[src/rtl/cpu_pkg.sv]
// Shared definitions for the 5-cycle CPU stage sequencer.
// This file covers the opcode constants, the MEM timeout limit, the sequencer state set,
// and the memory-opcode helper.
package cpu_pkg;

    localparam int OP_W = 6;

    localparam logic [OP_W-1:0] OP_HALT = 6'b111111;
    localparam logic [OP_W-1:0] OP_LW   = 6'b100011;
    localparam logic [OP_W-1:0] OP_SW   = 6'b101011;

    // Number of consecutive busy MEM cycles tolerated; the last one trips the fault.
    localparam int MEM_TMO = 16;
    localparam int TMO_W   = $clog2(MEM_TMO) + 1;

    typedef enum logic [2:0] {
        ST_RST    = 3'd0,
        ST_FETCH  = 3'd1,
        ST_DECODE = 3'd2,
        ST_EXEC   = 3'd3,
        ST_MEM    = 3'd4,
        ST_WB     = 3'd5,
        ST_HALT   = 3'd6,
        ST_FAULT  = 3'd7
    } state_e;

    // Loads and stores are the only instructions that visit the MEM stage.
    function automatic logic is_mem_op(input logic [OP_W-1:0] op);
        return (op == OP_LW) || (op == OP_SW);
    endfunction

endpackage

[src/rtl/cpu_stage_seq_if.sv]
// Interface between the CPU top level (master) and the stage sequencer (slave).
// The interface carries the opcode/mem_busy inputs and all stage enables and status flags.
// Optional macro CPU_STAGE_SEQ_PERF_EN adds the cyc_cnt/ret_cnt performance counters.
interface cpu_stage_seq_if;
    import cpu_pkg::*;

    logic [OP_W-1:0] opcode;
    logic            mem_busy;
    logic            fetch_en;
    logic            dec_en;
    logic            ex_en;
    logic            mem_en;
    logic            wb_en;
    logic            reg_we;
    logic            pc_we;
    logic            halted;
    logic            fault;
`ifdef CPU_STAGE_SEQ_PERF_EN
    logic [31:0]     cyc_cnt;
    logic [31:0]     ret_cnt;
`endif

    modport master (
        output opcode, mem_busy,
        input  fetch_en, dec_en, ex_en, mem_en, wb_en, reg_we, pc_we, halted, fault
`ifdef CPU_STAGE_SEQ_PERF_EN
        , input cyc_cnt, ret_cnt
`endif
    );

    modport slave (
        input  opcode, mem_busy,
        output fetch_en, dec_en, ex_en, mem_en, wb_en, reg_we, pc_we, halted, fault
`ifdef CPU_STAGE_SEQ_PERF_EN
        , output cyc_cnt, ret_cnt
`endif
    );

endinterface

[src/rtl/cpu_mem_watchdog.sv]
// MEM-stage watchdog that counts consecutive busy cycles spent in MEM.
// timeout_o flags the cycle on which the stage has been busy for MEM_TMO cycles in a row.
// The owner holds clear_i high in reset and in every cycle outside MEM.
module cpu_mem_watchdog
    import cpu_pkg::*;
(
    input  logic clk,
    input  logic clear_i,
    input  logic busy_i,
    output logic timeout_o
);

    localparam logic [TMO_W-1:0] CNT_MAX  = '1;
    localparam logic [TMO_W-1:0] CNT_TRIP = TMO_W'(MEM_TMO - 1);

    logic [TMO_W-1:0] cnt_q;
    logic [TMO_W-1:0] cnt_d;

    // Saturating count of busy cycles since MEM was entered.
    always_comb begin
        cnt_d = cnt_q;
        if (clear_i) begin
            cnt_d = '0;
        end else if (busy_i && (cnt_q != CNT_MAX)) begin
            cnt_d = cnt_q + 1'b1;
        end
    end

    // Counter register; clear_i doubles as the synchronous reset.
    always_ff @(posedge clk) begin
        cnt_q <= cnt_d;
    end

    assign timeout_o = ~clear_i & busy_i & (cnt_q == CNT_TRIP);

endmodule

[src/rtl/cpu_stage_seq.sv]
// Multi-cycle stage sequencer for the 5-cycle CPU.
// It issues one stage enable per cycle (F, D, E, [M], W), skips MEM for non-memory ops,
// stalls on mem_busy, and stops for good on the halt opcode or on a MEM timeout.
// Optional macro CPU_STAGE_SEQ_PERF_EN adds cycle and retired-instruction counters.
//
// state  | meaning
// RST    | held in reset, all outputs low
// FETCH  | fetch stage enabled
// DECODE | decode stage enabled, opcode latched
// EXEC   | execute stage enabled
// MEM    | memory stage enabled, stalls while mem_busy
// WB     | writeback, PC update, register write unless store
// HALT   | halt opcode seen, absorbing
// FAULT  | memory stage timed out, absorbing
module cpu_stage_seq
    import cpu_pkg::*;
(
    input  logic           clk,
    input  logic           clr,
    cpu_stage_seq_if.slave bus
);

    state_e          state_q;
    state_e          state_d;
    logic [OP_W-1:0] op_q;
    logic [OP_W-1:0] op_d;
    logic            wdg_clear;
    logic            wdg_timeout;

    assign wdg_clear = clr | (state_q != ST_MEM);

    cpu_mem_watchdog u_wdg (
        .clk       (clk),
        .clear_i   (wdg_clear),
        .busy_i    (bus.mem_busy),
        .timeout_o (wdg_timeout)
    );

    // Next-state and opcode latch; opcode is captured only in DECODE.
    always_comb begin
        state_d = state_q;
        op_d    = op_q;
        case (state_q)
            ST_RST:    state_d = ST_FETCH;
            ST_FETCH:  state_d = ST_DECODE;
            ST_DECODE: begin
                op_d    = bus.opcode;
                state_d = (bus.opcode == OP_HALT) ? ST_HALT : ST_EXEC;
            end
            ST_EXEC:   state_d = is_mem_op(op_q) ? ST_MEM : ST_WB;
            ST_MEM: begin
                if (wdg_timeout) begin
                    state_d = ST_FAULT;
                end else if (!bus.mem_busy) begin
                    state_d = ST_WB;
                end
            end
            ST_WB:     state_d = ST_FETCH;
            ST_HALT:   state_d = ST_HALT;
            ST_FAULT:  state_d = ST_FAULT;
            default:   state_d = ST_RST;
        endcase
    end

    // State and opcode registers with synchronous clear.
    always_ff @(posedge clk) begin
        if (clr) begin
            state_q <= ST_RST;
            op_q    <= '0;
        end else begin
            state_q <= state_d;
            op_q    <= op_d;
        end
    end

    // Outputs decode only registered state and opcode, so nothing passes straight from inputs.
    assign bus.fetch_en = (state_q == ST_FETCH);
    assign bus.dec_en   = (state_q == ST_DECODE);
    assign bus.ex_en    = (state_q == ST_EXEC);
    assign bus.mem_en   = (state_q == ST_MEM);
    assign bus.wb_en    = (state_q == ST_WB);
    assign bus.pc_we    = (state_q == ST_WB);
    assign bus.reg_we   = (state_q == ST_WB) && (op_q != OP_SW);
    assign bus.halted   = (state_q == ST_HALT);
    assign bus.fault    = (state_q == ST_FAULT);

`ifdef CPU_STAGE_SEQ_PERF_EN
    logic [31:0] cyc_cnt_q;
    logic [31:0] ret_cnt_q;
    logic        active;

    assign active = (state_q != ST_RST) && (state_q != ST_HALT) && (state_q != ST_FAULT);

    // Wrapping cycle and retirement counters.
    always_ff @(posedge clk) begin
        if (clr) begin
            cyc_cnt_q <= '0;
            ret_cnt_q <= '0;
        end else begin
            if (active) begin
                cyc_cnt_q <= cyc_cnt_q + 32'd1;
            end
            if (state_q == ST_WB) begin
                ret_cnt_q <= ret_cnt_q + 32'd1;
            end
        end
    end

    assign bus.cyc_cnt = cyc_cnt_q;
    assign bus.ret_cnt = ret_cnt_q;
`endif

endmodule
[src/flat_wrapper.sv]
// flat-port wrapper written by rule: the top's interface ports become plain ports
module cpu_stage_seq_flat import cpu_pkg::*;
  (clk, clr, bus_opcode, bus_mem_busy, bus_fetch_en, bus_dec_en, bus_ex_en, bus_mem_en, bus_wb_en, bus_reg_we, bus_pc_we, bus_halted, bus_fault);
  cpu_stage_seq_if bus_i ();
  input  logic clk;
  input  logic clr;
  input wire logic [$bits(bus_i.opcode)-1:0] bus_opcode;
  input wire logic [$bits(bus_i.mem_busy)-1:0] bus_mem_busy;
  output wire logic [$bits(bus_i.fetch_en)-1:0] bus_fetch_en;
  output wire logic [$bits(bus_i.dec_en)-1:0] bus_dec_en;
  output wire logic [$bits(bus_i.ex_en)-1:0] bus_ex_en;
  output wire logic [$bits(bus_i.mem_en)-1:0] bus_mem_en;
  output wire logic [$bits(bus_i.wb_en)-1:0] bus_wb_en;
  output wire logic [$bits(bus_i.reg_we)-1:0] bus_reg_we;
  output wire logic [$bits(bus_i.pc_we)-1:0] bus_pc_we;
  output wire logic [$bits(bus_i.halted)-1:0] bus_halted;
  output wire logic [$bits(bus_i.fault)-1:0] bus_fault;
  assign bus_i.opcode = bus_opcode;
  assign bus_i.mem_busy = bus_mem_busy;
  assign bus_fetch_en = bus_i.fetch_en;
  assign bus_dec_en = bus_i.dec_en;
  assign bus_ex_en = bus_i.ex_en;
  assign bus_mem_en = bus_i.mem_en;
  assign bus_wb_en = bus_i.wb_en;
  assign bus_reg_we = bus_i.reg_we;
  assign bus_pc_we = bus_i.pc_we;
  assign bus_halted = bus_i.halted;
  assign bus_fault = bus_i.fault;
  cpu_stage_seq u_core (.clk(clk), .clr(clr), .bus(bus_i));
endmodule
[config.mk]
export PLATFORM = asap7
export DESIGN_NAME = cpu_stage_seq_flat
export DESIGN_NICKNAME = d
export VERILOG_FILES = /design/src/rtl/cpu_pkg.sv /design/src/rtl/cpu_stage_seq_if.sv /design/src/rtl/cpu_mem_watchdog.sv /design/src/rtl/cpu_stage_seq.sv /design/src/flat_wrapper.sv
export SDC_FILE = /design/constraint.sdc
export NUM_CORES = 1
export LEC_CHECK = 0
export BUFFER_PORTS_ARGS = -buffer_cell BUFx2_ASAP7_75t_R
export CORE_ASPECT_RATIO = 0.7
export CORE_MARGIN = 3
export CORE_UTILIZATION = 41
export CORNER = TC
export DETAILED_ROUTE_END_ITERATION = 7
export GPL_ROUTABILITY_DRIVEN = 0
export PLACE_DENSITY = 0.64
export SLEW_MARGIN = 10
export SYNTH_ARGS = -nofsm -noshare
export SYNTH_HDL_FRONTEND = slang
export SYNTH_SLANG_ARGS = --single-unit
[constraint.sdc]
# times in ps, capacitances in fF
create_clock -name clk -period 245 [get_ports clk]
set_clock_uncertainty 10 [all_clocks]
set_input_delay 24.5 -clock clk [delete_from_list [all_inputs] [get_ports clk]]
set_output_delay 24.5 -clock clk [all_outputs]
set_load 5 [all_outputs]
==> flow_summary_export.csv, run 1 <==
group,metric,value,unit
floorplan,fp-row-count,15,
job,cap_viol_max_count,0,
timing,setup_tns,0,ps
power_and_ir_drop,leakage,14.06,nW
worst_setup_path,cp_num_cells,4,
cts,clock-sinks,14,
synth,ys_ff_latch,14,
synth,synth_warnings,1,
worst_setup_path,slowest_stage,"DFFHQNx1",
worst_setup_path,reg2reg_to,"u_core.state_q[1]",
worst_setup_path,cp_max_fo,2,
timing,worst_slack,1.628,ps
floorplan,die_x,12.14,microns
synth,async_reset_ff_share,0,%
worst_setup_path,endpoint_kind,"output port",
grt,gr-total-overflow,0,
timing,min_period,243.4,ps
synth,syn_area,10.80,sq um
cts,clk_pin_slew,27,ps
layout,final_net_count,129,
floorplan,top_level_ports,18,
grt,grt_max_degree,13,
synth,synth_cell_type_count,26,
worst_setup_path,crit_path_start,"u_core.op_q[5]",
worst_setup_path,reg2reg_depth,6,
timing,relSlewSlack,85.38,%
synth,syn_inst,87,
timing,tightest_slew,46.77,ps
cts,insertion_delay,43,ps
worst_setup_path,cp_cell_sequence,"OR3x1, OR3x1, AND2x2, BUFx6f",
power_and_ir_drop,ir_drop,1.946,mV
synth,syn_avg_cell_area,0.1242,sq um
worst_setup_path,path_class,"reg2out",
synth,syn_nets,96,
routing,via_per_inst,5.872,
grt,grt_pass1_vias,829,
cts,cts_tree,"done",
worst_setup_path,max_stage_delay,57,ps
layout,syn2layout_area_growth,32.25,%
timing,fmax,4109,MHz
status,outcome,"finished clean",
timing,period_share,99.34,%
layout,drive_above_1_share,50.42,%
routing,wirelength,242,microns
worst_setup_path,worstSetupStartpointType,"register",
timing,finalSetupViolations,0,
floorplan,dieArea,124.9,sq um
floorplan,coreArea,24.71,sq um
routing,detail_route.wl_per_cell,1.624,microns
cts,h-tree-depth,1,
layout,nFillCells,147,
place,post-place-ws,28.01,ps
worst_setup_path,arrival,209,ps
hold_path,hp-start,"bus_opcode[2]",
routing,drc,0,
power_and_ir_drop,p_per_area,11470,nW/um^2
cts,root_buffer,"BUFx2",
worst_setup_path,path_buf_inv,1,
worst_setup_path,rr_startpoint,"u_core.state_q[0]",
power_and_ir_drop,finalPower,0.1639,mW
hold_path,min_path_cells,2,
worst_setup_path,ff2ff_setup_slack,14,ps
hold_path,hold_path_class,"in2reg",
timing,rsz0062_at_grt,"yes",
floorplan,die_y,10.30,microns
floorplan,start_util,43.72,%
routing,dr.pass1.iters,2,
cts,cts_buffers,3,
grt,grt_pass1_wl,368,microns
layout,diodes,0,
routing,drtIter0Drc,8,
place,portBuffers,17,
routing,detail-route-antenna-nets,0,
worst_setup_path,critPathMostFrequentCell,"OR3x1",
timing,maxSlewViolCount,0,
synth,synth-seq-area-share,37.79,%
grt,grt_usage,2.301,%
timing,finalHoldViolations,0,
synth,synth-main-ff-cell,"DFFHQNx1",
routing,vias,875,
place,hpwl,195.6,microns
cts,clock_path_buffers,2,
worst_setup_path,crit_end,"bus_reg_we",
worst_setup_path,required,211,ps
worst_setup_path,crit_family,"simple AND/OR/NAND/NOR gates",
place,placed_cells,135,
layout,instances_no_fill,149,
[synth_stat cells (3+ instances only)]
cell      instances  area (sq um)
INVx1             8        0.3499
AO21x1            3        0.2624
OR3x1             7        0.6124
DFFHQNx1         14         4.082
NOR2x1            3        0.2624
AND3x1            6        0.5249
OA211x2           8        0.9331
INVx2             3        0.1750
AND2x2            3        0.2624
NAND2x1          11        0.9623
[how the worst min path moves through the flow]
| stage | to | slack (ps) |
|---|---|---|
| after global placement | u_core.state_q[1] | 47 |
| final | u_core.op_q[2] | 1 |
| after global routing | u_core.op_q[2] | 0.4 |
| after floorplan | u_core.state_q[1] | 25 |
| after CTS | u_core.op_q[2] | 0.6 |
| after detailed placement | u_core.state_q[1] | 48 |
[sequential cells by signal, indices dropped and copies added, names as in the netlist]
name	cells
u_core.op_q	6
u_core.u_wdg.cnt_q	5
u_core.state_q	3
[final cells by class]
class / count / area, sq um / share of cell area, %
sequential: 14 / 4.082 / 28.57
tap: 30 / 0.8748 / 6.122
inverter: 12 / 0.6415 / 4.490
timing repair buffer: 32 / 2.639 / 18.47
clock buffer: 4 / 0.3353 / 2.347
multi-input combinational: 57 / 5.715 / 40.00
[cells by family (layout without fill, tap and decap cells)]
| family | count (synthesis) | after routing | share of synthesized area, % |
|---|---|---|---|
| and+or+nand+nor | 41 | 41 | 35.22 |
| buffers and inverters | 16 | 48 | 10.39 |
| DFF | 14 | 14 | 37.79 |
| AOI/OAI and AO/OA | 15 | 15 | 15.11 |
| xor gates and xnor gates | 1 | 1 | 1.484 |
[power breakdown]
group / total (mW) / internal, mW / switching (mW)
logic: 0.0435 / 0.0220 / 0.0215
registers: 0.0776 / 0.0743 / 0.00326
clock network: 0.0428 / 0.0200 / 0.0228
total: 0.164 / 0.116 / 0.0475
[per-layer routing]
| layer | wire, microns | global-route usage [%] | up-vias |
|---|---|---|---|
| M7 | 0 | 0 | - |
| M6 | 0 | 0 | 0 |
| M5 | 17 | 1.494 | 0 |
| M4 | 20 | 1.071 | 12 |
| M3 | 93 | 3.541 | 41 |
| M2 | 110 | 5.283 | 457 |
| M1 | - | - | 365 |
[cell usage in the layout (no fill, tap or decap), types with 5 or more instances in the layout]
cell / instances
BUFx3: 16
INVx1: 8
OR3x1: 7
DFFHQNx1: 14
NAND2x1: 11
BUFx2: 18
OA211x2: 8
AND3x1: 5
[worst reg2reg max path: stages (launching register included)]
cell and delay [ps]:
DFFHQNx1 58, BUFx3 25, INVx6 9, OR3x2 36, BUFx3 20, OR5x1 48
NAND2x1 13
[per-stage QoR]
stage	hold slack (ps)	area [sq um]	util, %
floorplan	24.72	10.80	-
global placement	46.70	12.87	52.09
detailed placement	47.64	12.87	52.09
CTS	0.5871	13.87	56.11
global route	0.4145	14.29	57.82
finish	1.233	14.29	57.82
[what timing repair did]
item	CTS	global route
hold buffers	1	1
hold endpoints to repair	1	1
setup buffers	6	2
setup endpoints to repair	5	4
resized for setup	3	4
pin swaps	2	5
Power figures use the tool's default switching activity.
==> inputs of run 2 (changes only) <==
--- a/config.mk
+++ b/config.mk
@@ -7,12 +7,13 @@
 export LEC_CHECK = 0
 export BUFFER_PORTS_ARGS = -buffer_cell BUFx2_ASAP7_75t_R
 export CORE_ASPECT_RATIO = 0.7
-export CORE_MARGIN = 3
+export CORE_MARGIN = 1
 export CORE_UTILIZATION = 41
 export CORNER = TC
 export DETAILED_ROUTE_END_ITERATION = 7
 export GPL_ROUTABILITY_DRIVEN = 0
 export PLACE_DENSITY = 0.64
+export SETUP_SLACK_MARGIN = 30.0
 export SLEW_MARGIN = 10
 export SYNTH_ARGS = -nofsm -noshare
 export SYNTH_HDL_FRONTEND = slang
==> flow_summary_export.csv, run 2 (synthesis results as in run 1) <==
group,metric,value,unit
status,outcome,"finished clean",
layout,instances_no_fill,153,
worst_setup_path,arrival,206,ps
cts,clock_path_buffers,2,
cts,clock-sinks,14,
power_and_ir_drop,p_per_area,11310,nW/um^2
grt,gr-total-overflow,0,
cts,clk_pin_slew,28,ps
floorplan,start_util,43.72,%
layout,drive_above_1_share,54.47,%
worst_setup_path,endpoint_kind,"output port",
timing,maxSlewViolCount,0,
place,portBuffers,17,
routing,vias,887,
floorplan,die_y,6.295,microns
layout,nFillCells,130,
layout,final_common_cell,"BUFx3",
routing,drtIter0Drc,15,
place,hpwl,148.1,microns
layout,top_register,"u_core.op_q",
floorplan,die_x,8.135,microns
routing,drc,0,
timing,fmax,4150,MHz
floorplan,coreArea,24.71,sq um
cts,h-tree-depth,1,
floorplan,dieArea,51.21,sq um
layout,largest_reg_flops,6,
grt,grt_pass1_vias,781,
place,placed_cells,134,
routing,detail-route-antenna-nets,0,
timing,finalSetupViolations,0,
grt,grt_usage,5.224,%
worst_setup_path,ff2ff_setup_slack,18,ps
timing,relSlewSlack,85.82,%
worst_setup_path,cp_max_fo,2,
grt,grt_pass1_wl,341,microns
routing,via_per_inst,5.797,
cts,cts_tree,"done",
timing,rsz0062_at_grt,"yes",
floorplan,top_level_ports,18,
layout,diodes,0,
layout,largest_registers,"u_core.op_q: 6 flops, u_core.u_wdg.cnt_q: 5 flops, u_core.state_q: 3 flops",
job,cap_viol_max_count,0,
hold_path,min_path_cells,2,
worst_setup_path,reg2reg_to,"u_core.state_q[1]",
timing,finalHoldViolations,0,
worst_setup_path,worstSetupStartpointType,"register",
timing,period_share,98.34,%
timing,tightest_slew,45.37,ps
timing,min_period,240.9,ps
timing,worst_hold_slack,1.109,ps
layout,post-route-util,60.53,%
routing,dr.pass1.iters,3,
power_and_ir_drop,leakage,15.28,nW
grt,grt_max_degree,13,
cts,root_buffer,"BUFx2",
hold_path,hp-start,"bus_opcode[4]",
routing,wirelength,217,microns
layout,layout_common_cells,"BUFx3, BUFx2, DFFHQNx1, NAND2x1, OA211x2",
worst_setup_path,path_class,"reg2out",
worst_setup_path,rr_startpoint,"u_core.state_q[0]",
worst_setup_path,reg2reg_depth,6,
routing,detail_route.wl_per_cell,1.418,microns
power_and_ir_drop,ir_drop,2.155,mV
worst_setup_path,required,211,ps
layout,syn2layout_area_growth,38.46,%
power_and_ir_drop,finalPower,0.1692,mW
hold_path,worstHoldEndpoint,"u_core.op_q[4]",
hold_path,hold_path_class,"in2reg",
cts,insertion_delay,44,ps
layout,final_net_count,133,
cts,cts_buffers,3,
floorplan,fp-row-count,15,
timing,setup_tns,0,ps
==> run 2: changes by cell type in the layout (fill, tap and decap cells not counted) <==
| cell | delta |
|---|---|
| BUFx2 | -1 |
| INVx2 | +1 |
| INVx1 | -1 |
| NAND2x2 | +1 |
| NOR2x2 | +1 |
| NOR2x1 | -1 |
| BUFx3 | +2 |
| NAND2x1 | -1 |
| BUFx6f | +3 |
==> run 2: cell type report <==
class,count,area [sq um],area share (%)
repair buffers,36,3.178,21.25
clock buffers,4,0.3353,2.242
multi-input cells,57,5.832,38.99
flip-flops and latches,14,4.082,27.29
inverters,12,0.6561,4.386
well taps,30,0.8748,5.848
==> run 2: worst max-delay path: stages, from the launching register on <==
cell      delay, ps
DFFHQNx1         59
OR3x1            37
OR3x1            29
AND2x2           21
BUFx6f           19
==> run 2: what timing repair did <==
item                       in CTS  in global routing
setup endpoints to repair       9                 21
gates cloned                    0                  0
pin swaps                       7                 12
resized for setup              12                  7
setup buffers                   9                  2
hold endpoints to repair        1                  3
hold buffers                    1                  3
==> run 2: stage by stage <==
| step | instance area [sq um] | setup WS (ps) |
|---|---|---|
| 6_report | 14.96 | 4.055 |
| 5_1_grt | 14.96 | -3.621 |
| 3_5_place_dp | 12.79 | 28.77 |
| 4_1_cts | 14.32 | 0.7123 |
| 3_3_place_gp | 12.79 | 28.07 |
| 2_1_floorplan | 10.83 | 23.44 |
==> run 2: where the power goes <==
| group | internal (mW) | leakage (nW) | switching (mW) |
|---|---|---|---|
| Sequential | 0.0743 | 3.11 | 0.00336 |
| Combinational | 0.0254 | 11.8 | 0.0229 |
| Clock | 0.0200 | 0.341 | 0.0232 |
| Total | 0.120 | 15.3 | 0.0495 |
==> run 2: worst max path at each step <==
stage / start / endpoint / slack (ps)
after floorplan: u_core.state_q[2] / u_core.op_q[4] / 23
after global placement: u_core.state_q[2] / bus_reg_we / 28
after detailed placement: u_core.state_q[2] / bus_reg_we / 29
after CTS: u_core.op_q[1] / bus_reg_we / 0.7
after global routing: u_core.state_q[0] / bus_dec_en / -4
final: u_core.op_q[5] / bus_reg_we / 4
==> run 2: layer usage <==
| metal | vias up | GRT usage, % | wire, microns |
|---|---|---|---|
| M7 | - | 0 | 0 |
| M6 | 0 | 0 | 0 |
| M5 | 0 | 1.774 | 7 |
| M4 | 11 | 3.205 | 20 |
| M3 | 54 | 8.674 | 95 |
| M2 | 449 | 12.18 | 93 |
| M1 | 373 | - | - |
==> inputs of run 3 (changes only) <==
--- a/config.mk
+++ b/config.mk
@@ -5,6 +5,7 @@
 export SDC_FILE = /design/constraint.sdc
 export NUM_CORES = 1
 export LEC_CHECK = 0
+export ABC_AREA = 1
 export BUFFER_PORTS_ARGS = -buffer_cell BUFx2_ASAP7_75t_R
 export CORE_ASPECT_RATIO = 0.7
 export CORE_MARGIN = 1
@@ -12,7 +13,7 @@
 export CORNER = TC
 export DETAILED_ROUTE_END_ITERATION = 7
 export GPL_ROUTABILITY_DRIVEN = 0
-export PLACE_DENSITY = 0.64
+export PLACE_DENSITY = 0.63
 export SETUP_SLACK_MARGIN = 30.0
 export SLEW_MARGIN = 10
 export SYNTH_ARGS = -nofsm -noshare
==> constraint.sdc (replaced) <==
# times in ps, capacitances in fF
create_clock -name clk -period 285 [get_ports clk]
set_clock_uncertainty 10 [all_clocks]
set_input_delay 28.5 -clock clk [delete_from_list [all_inputs] [get_ports clk]]
set_output_delay 28.5 -clock clk [all_outputs]
set_load 5 [all_outputs]
==> flow_summary_export.csv, run 3 <==
group,metric,value,unit
routing,drtIter0Drc,12,
status,outcome,"finished clean",
synth,syn_avg_cell_area,0.1263,sq um
layout,seqCellArea,4.112,sq um
worst_setup_path,required,247,ps
timing,maxSlewViolCount,0,
worst_setup_path,worstSetupStartpointType,"register",
synth,synth_top_area_share,32.98,%
synth,synth-adder-area-share,0,%
floorplan,dieArea,56.52,sq um
routing,detail-route-antenna-nets,0,
layout,largest_reg_flops,6,
grt,gr-total-overflow,0,
cts,root_buffer,"BUFx2",
timing,period_share,87.17,%
timing,tightest_slew,56.71,ps
layout,syn2layout_area_growth,29.22,%
layout,largest_registers,"u_core.op_q: 6 flops, u_core.u_wdg.cnt_q: 5 flops, u_core.state_q: 3 flops",
synth,synthSimpleGateAreaFrac,29.56,%
layout,final_common_cell,"BUFx2",
hold_path,hold_path_class,"in2reg",
cts,clock_path_buffers,2,
floorplan,fp-row-count,16,
layout,final_net_count,139,
floorplan,die_x,8.567,microns
timing,fmax,4025,MHz
synth,synth_xor_area_share,3.887,%
worst_setup_path,endpoint_kind,"output port",
floorplan,coreArea,28.23,sq um
synth,yosys-top-cells-count,"DFFHQNx1, AOI21x1, NAND2x1",
timing,min_period,248.4,ps
worst_setup_path,max_stage_delay,65,ps
routing,vias,840,
synth,yosysMostFrequentCell,"DFFHQNx1",
timing,setup_tns,0,ps
worst_setup_path,ff2ff_setup_slack,64,ps
cts,h-tree-depth,1,
synth,syn_nets,107,
layout,post-route-util,56.66,%
synth,ys_ff_latch,14,
routing,drc,0,
routing,via_per_inst,5.217,
synth,synth-seq-area-share,32.98,%
worst_setup_path,arrival,210,ps
synth,async_reset_ff_share,0,%
floorplan,die_y,6.597,microns
synth,synthTopCellsByArea,"DFFHQNx1, AOI21x1, NAND2x1",
power_and_ir_drop,ir_drop,2.469,mV
grt,grt_pass1_wl,338,microns
layout,diodes,0,
power_and_ir_drop,p_per_area,10930,nW/um^2
grt,grt_max_degree,12,
synth,synth-main-ff-cell,"DFFHQNx1",
cts,clock-sinks,14,
cts,insertion_delay,43,ps
layout,drive_above_1_share,48.84,%
timing,relSlewSlack,82.28,%
layout,multi_input_area,7.509,sq um
routing,dr.pass1.iters,2,
worst_setup_path,slowest_stage,"DFFHQNx2",
cts,cts_buffers,3,
routing,detail_route.wl_per_cell,1.211,microns
cts,cts_tree,"done",
layout,layout_common_cells,"BUFx2, AOI21x1, NAND2x1, DFFHQNx1",
worst_setup_path,cp_max_fo,3,
floorplan,start_util,43.85,%
power_and_ir_drop,leakage,14.25,nW
place,portBuffers,17,
grt,grt_usage,4.720,%
routing,wirelength,195,microns
worst_setup_path,cp_cell_sequence,"INVx1, AND3x4, OA21x2, BUFx2",
power_and_ir_drop,finalPower,0.1749,mW
layout,top_register,"u_core.op_q",
synth,synth_top_area_cell,"DFFHQNx1",
worst_setup_path,path_class,"reg2out",
synth,synth_warnings,1,
place,place_area,14.32,sq um
synth,syn_area,12.38,sq um
layout,final_cell_area,15.99,sq um
synth,syn_inst,98,
synth,synth_comb_area_leader,"simple AND/OR/NAND/NOR gates",
synth,synth_cell_type_count,22,
synth,synth-compound-area-share,26.27,%
floorplan,top_level_ports,18,
timing,finalSetupViolations,0,
grt,grt_pass1_vias,816,
place,hpwl,156.7,microns
timing,finalHoldViolations,0,
cts,clk_pin_slew,27,ps
job,cap_viol_max_count,0,
timing,rsz0062_at_grt,"yes",
layout,nFillCells,147,
run 3: cells by family (layout without fill, tap and decap cells):
family / after synthesis / count (layout)
flops: 14 / 14
buf+inv: 16 / 47
simple gates: 36 / 36
compound gates: 29 / 29
xor+xnor: 3 / 3
run 3: path summary, 6_finish.rpt:
check                           depth (start not counted)              start                     to
worst max register to register                          8  u_core.state_q[2]  u_core.u_wdg.cnt_q[0]
worst min-delay path                                    4       bus_mem_busy      u_core.state_q[0]
worst min register to register                          2     u_core.op_q[3]         u_core.op_q[3]
worst max-delay path                                    4  u_core.state_q[0]             bus_reg_we
run 3: repair_timing:
action | CTS | global route
endpoints found under the setup margin | 5 | 3
hold buffers | 7 | 0
gates resized for setup | 2 | 3
setup buffers | 2 | 4
endpoints found under the hold margin | 7 | 0
run 3: layer usage:
layer | global-route usage [%] | wire (microns) | vias up | part of all wire, %
M4 | 2.998 | 15 | 9 | 7.7
M1 | - | - | 377 | -
M3 | 7.715 | 76 | 28 | 39
M5 | 1.282 | 6 | 0 | 3.1
M2 | 11.15 | 97 | 426 | 50
M6 | 0 | 0 | 0 | 0
M7 | 0 | 0 | - | 0
run 3: area by class of cell:
| cell class | instances | area share (%) |
|---|---|---|
| Inverter | 13 | 4.193 |
| Timing Repair Buffer | 30 | 15.22 |
| Sequential cell | 14 | 25.71 |
| Multi-Input combinational cell | 68 | 46.95 |
| Clock buffer | 4 | 2.097 |
| Tap cell | 32 | 5.834 |
run 3: power breakdown:
group | internal [mW] | switching [mW] | leakage (nW)
logic | 0.0286 | 0.0350 | 10.7
clock network | 0.0172 | 0.0191 | 0.341
registers | 0.0692 | 0.00570 | 3.21
run 3: critical path, delay by kind of cell (launching register included):
| family | cells | cell delay [ps] |
|---|---|---|
| compound gates | 1 | 21 |
| buf+inv | 2 | 49 |
| flops | 1 | 65 |
| simple gates | 1 | 31 |
run 3: through the flow:
step / instances / hold slack (ps) / setup WS (ps)
finish: 161 / 4.353 / 36.56
global placement: 144 / 46.74 / 61.61
detailed placement: 144 / 46.55 / 57.55
floorplan: 98 / 29.34 / 54.20
CTS: 157 / 4.574 / 30.43
global route: 161 / 6.396 / 30.20
